## config.mk

```make
export PLATFORM = asap7
export DESIGN_NAME = veda_mem_initiator
export DESIGN_NICKNAME = d
export VERILOG_FILES = /design/src/rtl/veda_mem_initiator.sv
export SDC_FILE = /design/constraint.sdc
export NUM_CORES = 1
export LEC_CHECK = 0
export BUFFER_PORTS_ARGS = -buffer_cell BUFx2_ASAP7_75t_R
export CORE_AREA = 0.5 0.5 7.6 14.7
export CORNER = BC
export CTS_CLUSTER_DIAMETER = 20
export DETAILED_ROUTE_END_ITERATION = 10
export DIE_AREA = 0 0 8.1 15.2
export PLACE_DENSITY_LB_ADDON = 0.15
export SETUP_SLACK_MARGIN = 30.0
export SYNTH_ARGS = -nofsm -noshare
export SYNTH_HDL_FRONTEND = slang
export SYNTH_SLANG_ARGS = --single-unit
```

## constraint.sdc

```tcl
# times in ps, capacitances in fF
create_clock -name clk -period 400 [get_ports clk]
set_clock_uncertainty 5 [all_clocks]
set_input_delay 80 -clock clk [delete_from_list [all_inputs] [get_ports clk]]
set_output_delay 80 -clock clk [all_outputs]
set_load 2 [all_outputs]
```

## src/rtl/veda_mem_initiator.sv

```systemverilog
// Single-word request sequencer for the Veda 32x32 register memory port.
// Define VEDA_INIT_SCRUB_EN to zero the whole memory after every reset release.
module veda_mem_initiator #(
  parameter int ADDR_W = 5,
  parameter int DATA_W = 32
) (
  input  logic              clk,
  input  logic              reset,
  input  logic              req_valid,
  output logic              req_ready,
  input  logic              req_write,
  input  logic [ADDR_W-1:0] req_addr,
  input  logic [DATA_W-1:0] req_wdata,
  output logic              resp_valid,
  input  logic              resp_ready,
  output logic [DATA_W-1:0] resp_data,
  output logic              busy,
  output logic [ADDR_W-1:0] mem_address_a,
  output logic [ADDR_W-1:0] mem_address_b,
  output logic [DATA_W-1:0] mem_data_in,
  output logic              mem_write_enable,
  output logic              mem_mode,
  input  logic [DATA_W-1:0] mem_data_out
);

  // Companion address differs in bit 0 so the memory's a!=b guard never blocks us.
  localparam logic [ADDR_W-1:0] ADDR_ONE = {{(ADDR_W-1){1'b0}}, 1'b1};

  typedef enum logic [2:0] {
    IDLE,
    ISSUE_WR,
    ISSUE_RD,
    CAPTURE,
    RESP
`ifdef VEDA_INIT_SCRUB_EN
    , SCRUB
`endif
  } state_t;

`ifdef VEDA_INIT_SCRUB_EN
  localparam state_t RESET_STATE = SCRUB;
  localparam logic [ADDR_W-1:0] ADDR_MAX = '1;
  logic [ADDR_W-1:0] scrub_addr, scrub_addr_d;
  logic              scrub_active, scrub_active_d;
`else
  localparam state_t RESET_STATE = IDLE;
`endif

  state_t            state, state_d;
  logic              resp_valid_d;
  logic [DATA_W-1:0] resp_data_d;
  logic [ADDR_W-1:0] addr_a_d, addr_b_d;
  logic [DATA_W-1:0] data_in_d;
  logic              we_d, mode_d;

  // NOTE: every output of this block gets a default first, so no path through the case leaves a latch.
  always_comb begin
    state_d      = state;
    resp_valid_d = resp_valid;
    resp_data_d  = resp_data;
    addr_a_d     = mem_address_a;
    addr_b_d     = mem_address_b;
    data_in_d    = mem_data_in;
    we_d         = mem_write_enable;
    mode_d       = mem_mode;
`ifdef VEDA_INIT_SCRUB_EN
    scrub_addr_d   = scrub_addr;
    scrub_active_d = scrub_active;
`endif
    unique case (state)
      IDLE: begin
        we_d   = 1'b0;
        mode_d = 1'b0;
        if (req_valid && req_ready) begin
          if (req_write) begin
            addr_a_d  = req_addr;
            addr_b_d  = req_addr ^ ADDR_ONE;
            data_in_d = req_wdata;
            we_d      = 1'b1;
            state_d   = ISSUE_WR;
          end else begin
            addr_b_d = req_addr;
            addr_a_d = req_addr ^ ADDR_ONE;
            mode_d   = 1'b1;
            state_d  = ISSUE_RD;
          end
        end
      end
      ISSUE_WR: begin
        we_d    = 1'b0;
        mode_d  = 1'b0;
        state_d = IDLE;
`ifdef VEDA_INIT_SCRUB_EN
        if (scrub_active) begin
          if (scrub_addr == ADDR_MAX) begin
            scrub_active_d = 1'b0;
          end else begin
            scrub_addr_d = scrub_addr + ADDR_ONE;
            state_d      = SCRUB;
          end
        end
`endif
      end
      ISSUE_RD: begin
        mode_d  = 1'b0;
        state_d = CAPTURE;
      end
      CAPTURE: begin
        resp_data_d  = mem_data_out;
        resp_valid_d = 1'b1;
        state_d      = RESP;
      end
      RESP: begin
        if (resp_ready) begin
          resp_valid_d = 1'b0;
          state_d      = IDLE;
        end
      end
`ifdef VEDA_INIT_SCRUB_EN
      SCRUB: begin
        addr_a_d  = scrub_addr;
        addr_b_d  = scrub_addr ^ ADDR_ONE;
        data_in_d = '0;
        we_d      = 1'b1;
        mode_d    = 1'b0;
        state_d   = ISSUE_WR;
      end
`endif
      default: state_d = IDLE;
    endcase
  end

  // NOTE: state uses non-blocking assignments so all registers update from the same pre-edge values.
  always_ff @(posedge clk or negedge reset) begin
    if (!reset) begin
      state            <= RESET_STATE;
      req_ready        <= 1'b0;
      busy             <= 1'b1;
      resp_valid       <= 1'b0;
      resp_data        <= '0;
      mem_address_a    <= '0;
      mem_address_b    <= '0;
      mem_data_in      <= '0;
      mem_write_enable <= 1'b0;
      mem_mode         <= 1'b0;
`ifdef VEDA_INIT_SCRUB_EN
      scrub_addr       <= '0;
      scrub_active     <= 1'b1;
`endif
    end else begin
      state            <= state_d;
      req_ready        <= (state_d == IDLE);
      busy             <= (state_d != IDLE);
      resp_valid       <= resp_valid_d;
      resp_data        <= resp_data_d;
      mem_address_a    <= addr_a_d;
      mem_address_b    <= addr_b_d;
      mem_data_in      <= data_in_d;
      mem_write_enable <= we_d;
      mem_mode         <= mode_d;
`ifdef VEDA_INIT_SCRUB_EN
      scrub_addr       <= scrub_addr_d;
      scrub_active     <= scrub_active_d;
`endif
    end
  end

endmodule

```

==> results.py, run 1 <==
metrics = {
    "power": {
        "power.density_nw_per_um2": 20500,
        "leakage_uw": 0.0298,
        "ir_worst_vdd_uv": 3460,
    },
    "worst_setup_path": {
        "crit_type": "reg2out",
        "slowest_stage": "DFFASRHQNx1",
        "path_cells": "BUFx3 > INVx2 > BUFx2",
        "cp-start-kind": "flop",
        "arrival_ps": 172,
        "max_stage_delay_ps": 41,
        "crit_fanout": 34,
        "critPathRequiredTime_ps": 315,
        "critPathBufInv": 3,
        "crit_family": "buffers and inverters",
        "worst_setup_path_end_kind": "output port",
    },
    "synth": {
        "synth_area_um2": 51.8,
        "synthArstFlopShare_pct": 100,
        "yosysTopAreaCellShare_pct": 57.0,
        "synth_common_cells": "80 x INVx1, 78 x DFFASRHQNx1, 39 x AO21x1",
        "yosysSeqAreaShare_pct": 57.0,
        "synth.area.top_cells": "DFFASRHQNx1 57%, OR5x1 7.2%, INVx1 6.7%, OA21x2 6.7%, AO21x1 6.6%",
        "yosys_warnings": 1,
        "yosysTopAreaCell": "DFFASRHQNx1",
        "yosys_most_used_dff": "DFFASRHQNx1",
        "synth_seq_cells": 78,
        "synth_area_per_cell_um2": 0.147,
        "syn-instance-count": 352,
        "yosysMostFrequentCell": "INVx1",
        "ys_types": 24,
    },
    "placement": {
        "portBuffers": 152,
        "place_hpwl_um": 747,
        "gp_congestion": 0.579,
        "dpl_worst_slack_ps": 162,
    },
    "global_routing": {
        "grt_first_pass_wirelength_um": 1700,
        "grt_usage_pct": 10.7,
        "grt_pass1_vias": 3943,
        "grt_max_degree": 38,
        "grt.overflow.total": 0,
    },
    "sta": {
        "clock.fmax_mhz": 3890,
        "finalSetupViolCount": 0,
        "hold_viol_final": 0,
        "final_max_slew_viol_count": 0,
        "fin_tns_setup_ps": 0,
        "grt_setup_unrepaired": "no",
        "tightest_slew_ps": 166,
        "fin_crit_sh_pct": 64.3,
        "fin_crit_ps": 257,
        "slew_headroom_pct": 48.1,
        "setup_slack_ps": 143,
    },
    "detailed_routing": {
        "viasPerCell": 5.97,
        "num_vias": 4027,
        "drc_errors": 0,
        "drt_iter0_drc": 75,
        "first_pass_iters": 4,
        "antenna_left": 0,
        "avgRoutedWirePerCell_um": 1.55,
        "wirelength_um": 1040,
    },
    "clocking": {
        "cts_tree": "built",
        "cts_sinks": 78,
        "numCtsBuffers": 9,
        "cts_max_path_buffers": 2,
        "post_cts_resized": 0,
        "clk_pin_slew_ps": 19,
        "postCtsSetupRepairBufs": 0,
        "h-tree-depth": 3,
        "insertion_delay_ps": 47,
        "cts_hold_buf": 0,
        "cts-root-buf": "BUFx4",
    },
    "floorplan": {
        "row_count": 52,
        "io_pins": 153,
        "dieHeight_um": 15.2,
        "die_area_um2": 123,
        "die_width_um": 8.10,
        "start_util_pct": 52.6,
        "coreArea_um2": 98.6,
    },
    "finish": {
        "layout-drive-gt1-share_pct": 38.4,
        "fin_nets": 640,
        "area_growth_pct": 33.0,
        "n_antenna_cell": 0,
    },
    "run_status": {
        "status": "completed",
    },
    "run": {
        "max_cap_violations": 0,
    },
    "worst_hold_path": {
        "hold_class": "reg2reg",
    },
}
metal layers:
| layer | track usage [%] | routed length (µm) |
|---|---|---|
| M2 | 23.9 | 369 |
| M3 | 21.3 | 510 |
| M4 | 3.40 | 102 |
| M5 | 4.51 | 61 |
| M6 | 0 | 0 |
| M7 | 0 | 0 |
cell usage in the layout, fill, tap and decap left out:
cell type and instances:
TIEHIx1 78, OR4x1 1, BUFx2 152, INVx4 1
AND3x1 33, AND4x2 6, AO21x1 39, BUFx12 1
INVx3 2, INVx5 3, OA22x2 1, OR2x4 1
OR3x1 1, XNOR2x2 1, INVx1 80, AND3x4 1
OA21x2 34, DFFASRHQNx1 78, BUFx4 9, AOI21x1 3
OR5x1 32, AND2x2 1, AO22x1 1, NAND2x1 3
NOR2x1 2, BUFx3 5, INVx2 1, NOR3x1 1
cells by family after synthesis:
kind of cell | count (synthesis) | share of synthesized area, %
xor+xnor | 1 | 0.309
buf+inv | 112 | 11.7
other cells | 1 | 0.0844
flops | 78 | 57.0
compound gates | 78 | 14.5
simple gates | 82 | 16.4
worst register-to-register path, delay by kind of cell, from the launching register on:
| family | cells | stage delay, ps |
|---|---|---|
| AND/OR/NAND/NOR | 1 | 93 |
| AO/OA/AOI/OAI | 1 | 35 |
| buffers and inverters | 1 | 40 |
| flip-flops | 1 | 55 |
power by group:
part | total (µW) | internal [µW] | switching (µW) | leakage, µW
logic | 681 | 317 | 364 | 0.0194
registers | 540 | 491 | 49.3 | 0.00911
clock network | 190 | 80.8 | 109 | 0.00132
total | 1410 | 889 | 522 | 0.0298
area by class of cell:
class | count | area (µm²)
Sequential cell | 78 | 29.6
Fill cell | 569 | 29.6
Tie cell | 78 | 3.41
Inverter | 81 | 3.56
Clock buffer | 10 | 1.15
Clock inverter | 6 | 0.539
Timing Repair Buffer | 157 | 11.5
Multi-Input combinational cell | 161 | 16.2
Tap cell | 104 | 3.03
sequential cells by signal (all words and copies together), names as in the netlist, 3 cells and up:
| register | flops |
|---|---|
| resp_data | 32 |
| mem_address_a | 5 |
| state | 3 |
| mem_data_in | 32 |
stage by stage:
step / hold slack [ps] / cells / util [%] / power (µW) / instance area, µm²
global route: 36.0 / 675 / 70.0 / 1460 / 69.0
CTS: 35.1 / 675 / 70.0 / 1420 / 69.0
finish: 34.9 / 675 / 70.0 / 1410 / 69.0
global placement: 34.8 / 659 / 68.3 / 1220 / 67.3
detailed placement: 34.5 / 659 / 68.3 / 1230 / 67.3
floorplan: 33.1 / 429 / - / 1040 / 55.2
worst paths after layout:
check                                 startpoint          endpoint  slack (ps)  cells after the start
min in group asynchronous                  reset    mem_data_in[2]          37                      1
worst max register to register          state[2]     resp_data[18]         159                      3
worst max-delay path                   req_ready         req_ready         143                      3
worst min-delay path            mem_address_b[0]  mem_address_b[0]          35                      1
max in group asynchronous                  reset              busy         268                      2
worst min register to register  mem_address_b[0]  mem_address_b[0]          35                      1
Power figures use the tool's default switching activity.
==> run 2: changes to the inputs <==
CORE_AREA = 0.5 0.5 7.8 15.1   (was 0.5 0.5 7.6 14.7)
DIE_AREA = 0 0 8.3 15.6   (was 0 0 8.1 15.2)
clock period = 240 ps   (was 400 ps; I/O delays follow)
==> run 2 against run 1 <==
  * Wire length up 7.8%
  * Largest cell class unchanged
  * Hold slack worse by 26 ps
  * Core utilization down 2.5 points
  * Die area up 5.2%
  * Sequential share of layout area down 0.54 points
  * Clock power up 78%
  * Worst setup slack worse by 100 ps
  * Critical path depth up 1
  * Sequential cell count unchanged
==> results.py, run 2 (synthesis gave the netlist of run 1 again) <==
metrics = {
    "worst_setup_path": {
        "reg2reg_to": "mem_data_in[10]",
        "r2r_slack_ps": 41,
        "arrival_ps": 226,
        "r2r_cells": 4,
        "critPathRequiredTime_ps": 268,
        "crit_type": "reg2reg",
        "max_stage_delay_ps": 56,
        "crit_fanout": 16,
        "path_cells": "AND3x4 > AND4x2 > BUFx3 > OA21x2",
        "cp-start-kind": "flop",
        "worst_setup_path_end_kind": "flop",
        "timing.rr.start": "state[1]",
        "endpoint": "mem_data_in[10]",
        "slowest_stage": "DFFASRHQNx1",
        "crit_start": "state[1]",
    },
    "placement": {
        "dp_cells": 667,
        "place_area_um2": 68.0,
        "place_hpwl_um": 848,
        "gp_congestion": 0.531,
        "portBuffers": 152,
    },
    "floorplan": {
        "die_area_um2": 129,
        "die_width_um": 8.30,
        "io_pins": 153,
        "dieHeight_um": 15.6,
        "coreArea_um2": 104,
        "start_util_pct": 50.1,
        "row_count": 53,
    },
    "sta": {
        "fin_crit_sh_pct": 82.8,
        "slew_headroom_pct": 75.8,
        "hold_slack_ps": 8.49,
        "grt_setup_unrepaired": "no",
        "fin_tns_setup_ps": 0,
        "clock.fmax_mhz": 5030,
        "fin_crit_ps": 199,
        "finalSetupViolCount": 0,
        "hold_viol_final": 0,
        "final_max_slew_viol_count": 0,
        "tightest_slew_ps": 77.5,
    },
    "clocking": {
        "postCtsSetupRepairBufs": 0,
        "cts-root-buf": "BUFx4",
        "insertion_delay_ps": 46,
        "post_cts_resized": 0,
        "cts_sinks": 78,
        "cts_tree": "built",
        "clk_pin_slew_ps": 19,
        "numCtsBuffers": 9,
        "h-tree-depth": 3,
        "cts_hold_buf": 1,
        "cts_max_path_buffers": 2,
    },
    "global_routing": {
        "grt_use_m3_pct": 24.4,
        "gr-usage-m2_pct": 21.6,
        "grt_pass1_vias": 4005,
        "grt_first_pass_wirelength_um": 1810,
        "grt_max_degree": 38,
        "busiest_layer": "M3",
        "grt_usage_pct": 11.0,
        "grt.overflow.total": 0,
        "gr-usage-m4_pct": 3.38,
    },
    "finish": {
        "fin_nets": 647,
        "fill_cells": 598,
        "layout_common_cells": "154 x BUFx2, 80 x INVx1, 78 x DFFASRHQNx1, 78 x TIEHIx1, 39 x AO21x1",
        "multi_input_area_um2": 16.2,
        "fin_util_pct": 67.4,
        "n_antenna_cell": 0,
        "reg.largest.list": "mem_data_in (32), resp_data (32), mem_address_a (5)",
        "ff_latch_area_um2": 29.6,
        "final_common_cell": "BUFx2",
        "stdcell_area_um2": 69.8,
        "layout-drive-gt1-share_pct": 39.0,
        "final-instance-count-excl-fill": 683,
        "area_growth_pct": 34.7,
    },
    "detailed_routing": {
        "antenna_left": 0,
        "drc_errors": 0,
        "drt_iter0_drc": 42,
        "num_vias": 4101,
        "viasPerCell": 6.00,
        "avgRoutedWirePerCell_um": 1.65,
        "wirelength_um": 1130,
        "first_pass_iters": 2,
    },
    "run_status": {
        "status": "completed",
    },
    "power": {
        "leakage_uw": 0.0307,
        "ir_worst_vdd_uv": 7300,
        "power.density_nw_per_um2": 34300,
    },
    "worst_hold_path": {
        "hold_class": "in2reg",
    },
    "run": {
        "max_cap_violations": 0,
    },
}
run 2: cell types whose count changed in the layout (fill, tap and decap cells not counted), sizes merged:
cell,delta
BUF,+10
INV,-4
run 2: routing by layer:
layer	part of all wire (%)	wire [µm]
M2	31	345
M3	55	615
M4	9.0	101
M5	5.5	62
M6	0	0
M7	0	0
run 2: power by group:
group          switching, µW  leakage (µW)  internal (µW)  total (µW)
Clock                    165       0.00145            174         339
Combinational            615        0.0201            541        1160
Sequential              82.7       0.00911            819         902
Total                    863        0.0307           1530        2400
run 2: worst min path at each step:
stage	start	to	slack [ps]	cells past startpoint
CTS	mem_data_out[18]	resp_data[18]	9	2
detailed placement	mem_address_b[0]	mem_address_b[0]	35	1
global placement	mem_address_a[2]	mem_address_a[2]	35	1
global route	mem_data_out[18]	resp_data[18]	5	2
floorplan	reset	busy	17	0
finish	mem_data_out[18]	resp_data[18]	8	2
run 2: area by class of cell:
type / count / area share (%)
Clock buffer: 13 / 2.34
Inverter: 81 / 5.09
Tie cell: 78 / 4.89
Timing Repair Buffer: 164 / 17.5
Clock inverter: 2 / 0.230
Multi-Input combinational cell: 161 / 23.2
Tap cell: 106 / 4.43
Sequential cell: 78 / 42.3
run 2: worst max-delay path, delay by kind of cell, from the launching register on:
family / cells / cell delay [ps]
AOI/OAI and AO/OA: 1 / 19
buffers and inverters: 1 / 28
DFF: 1 / 56
and+or+nand+nor: 2 / 75
run 2: through the flow:
| step | setup slack [ps] | total power [µW] |
|---|---|---|
| 3_5_place_dp | 44.7 | 2070 |
| 2_1_floorplan | 71.7 | 1730 |
| 4_1_cts | 42.4 | 2400 |
| 5_1_grt | 36.4 | 2480 |
| 3_3_place_gp | 47.4 | 2060 |
| 6_report | 41.3 | 2400 |
==> run 3: changes to the inputs <==
clock period = 210 ps   (was 240 ps; I/O delays follow)
==> run 3 against run 2 <==
  * Worst setup slack lost 5.2 ps
  * Count of clock-buffer cells in the layout is 2 higher
  * Global-route usage shrank 0.097 points
  * Non-clock buffer count rose by 5
  * Sequential share of layout area decreased by 0.51 points
  * Largest cell class unchanged
==> results.py, run 3 (synthesis gave the netlist of run 1 again) <==
metrics = {
    "run_status": {
        "status": "completed",
    },
    "power": {
        "power_uw": 2800,
        "leakage_uw": 0.0317,
        "ir_worst_vdd_uv": 12300,
        "power.density_nw_per_um2": 39600,
    },
    "worst_setup_path": {
        "r2r_cells": 4,
        "worst_setup_path_end_kind": "flop",
        "r2r_slack_ps": 36,
        "critPathRequiredTime_ps": 239,
        "crit_start": "state[2]",
        "timing.rr.start": "state[2]",
        "cp-start-kind": "flop",
        "reg2reg_to": "resp_data[18]",
        "crit_type": "reg2reg",
        "arrival_ps": 203,
        "crit_fanout": 38,
    },
    "worst_hold_path": {
        "hold_depth": 2,
        "hold_path_end": "resp_data[18]",
        "hold_class": "in2reg",
        "min-delay-start": "mem_data_out[18]",
    },
    "detailed_routing": {
        "drc_errors": 0,
        "avgRoutedWirePerCell_um": 1.61,
        "viasPerCell": 6.02,
        "first_pass_iters": 4,
        "num_vias": 4151,
        "antenna_left": 0,
        "wirelength_um": 1110,
        "drt_iter0_drc": 92,
    },
    "clocking": {
        "cts_tree": "built",
        "insertion_delay_ps": 46,
        "cts-root-buf": "BUFx4",
        "numCtsBuffers": 9,
        "clk_pin_slew_ps": 18,
        "h-tree-depth": 3,
        "cts_sinks": 78,
        "cts_max_path_buffers": 2,
    },
    "global_routing": {
        "gr-usage-m2_pct": 20.2,
        "busiest_layer": "M3",
        "grt.overflow.total": 0,
        "grt_usage_pct": 10.9,
        "grt_use_m3_pct": 24.8,
        "grt_max_degree": 40,
        "gr-usage-m4_pct": 3.15,
        "grt_pass1_vias": 4166,
        "grt_first_pass_wirelength_um": 1810,
    },
    "sta": {
        "fin_crit_sh_pct": 82.8,
        "slew_headroom_pct": 79.7,
        "fin_crit_ps": 174,
        "finalSetupViolCount": 0,
        "tightest_slew_ps": 65.0,
        "final_max_slew_viol_count": 0,
        "fin_tns_setup_ps": 0,
        "grt_setup_unrepaired": "no",
        "hold_viol_final": 0,
        "clock.fmax_mhz": 5750,
    },
    "finish": {
        "ff_latch_area_um2": 29.6,
        "n_antenna_cell": 0,
        "multi_input_area_um2": 16.2,
        "final-instance-count-excl-fill": 689,
        "fill_cells": 617,
        "layout_common_cells": "155 x BUFx2, 80 x INVx1, 78 x DFFASRHQNx1, 78 x TIEHIx1, 39 x AO21x1",
        "fin_nets": 652,
        "fin_util_pct": 68.3,
        "reg.largest.list": "mem_data_in (32), resp_data (32), mem_address_a (5)",
        "layout-drive-gt1-share_pct": 39.6,
        "area_growth_pct": 36.3,
        "stdcell_area_um2": 70.7,
        "final_common_cell": "BUFx2",
    },
    "floorplan": {
        "die_area_um2": 129,
        "start_util_pct": 50.1,
        "io_pins": 153,
        "coreArea_um2": 104,
        "dieHeight_um": 15.6,
        "row_count": 53,
        "die_width_um": 8.30,
    },
    "placement": {
        "portBuffers": 152,
        "dp_cells": 667,
        "gp_congestion": 0.533,
        "place_hpwl_um": 829,
        "place_area_um2": 68.0,
    },
    "run": {
        "max_cap_violations": 0,
    },
}
==> run 3: layout make-up <==
cell class	instances	share of cell area, %
multi-input cells	161	22.9
tie cells	78	4.83
clock inverters	1	0.124
flip-flops and latches	78	41.8
well taps	106	4.37
repair buffers	169	18.2
inverters	81	5.03
clock buffers	15	2.74
==> run 3: worst max-delay path by stage <==
stage	end	slack (ps)
finish	resp_data[18]	36
global route	resp_data[18]	30
CTS	resp_data[18]	29
detailed placement	resp_data[18]	21
global placement	resp_data[18]	22
floorplan	mem_data_in[10]	42
==> run 3: what timing repair did <==
item | in CTS | in global routing
endpoints found under the hold margin | 14 | 0
pin swaps | 1 | 0
cloned | 0 | 0
hold buffers | 1 | 0
setup buffers | 5 | 0
endpoints found under the setup margin | 58 | 46
resized for setup | 3 | 3
==> run 3: where the power goes <==
group	total (µW)	leakage, µW	switching [µW]	internal (µW)
clock	421	0.00167	187	234
combinational	1350	0.0209	713	638
sequential	1030	0.00911	89.0	936
==> run 3: critical path, cell delays in order, from the launching register on <==
cell         delay, ps
DFFASRHQNx1         53
BUFx6f              29
NAND2x1             17
BUFx4f              29
OA21x2              22
==> run 3: through the flow <==
step	setup WS [ps]	hold WS, ps
global route	30.4	0.715
floorplan	41.7	11.2
global placement	22.2	34.7
detailed placement	20.9	35.0
CTS	29.5	2.02
finish	36.1	3.38
==> run 3: per-layer routing <==
layer | share of wire [%] | routed length, µm
M4 | 8.3 | 92
M3 | 55 | 605
M2 | 31 | 339
M6 | 0 | 0
M5 | 6.3 | 70
M7 | 0 | 0
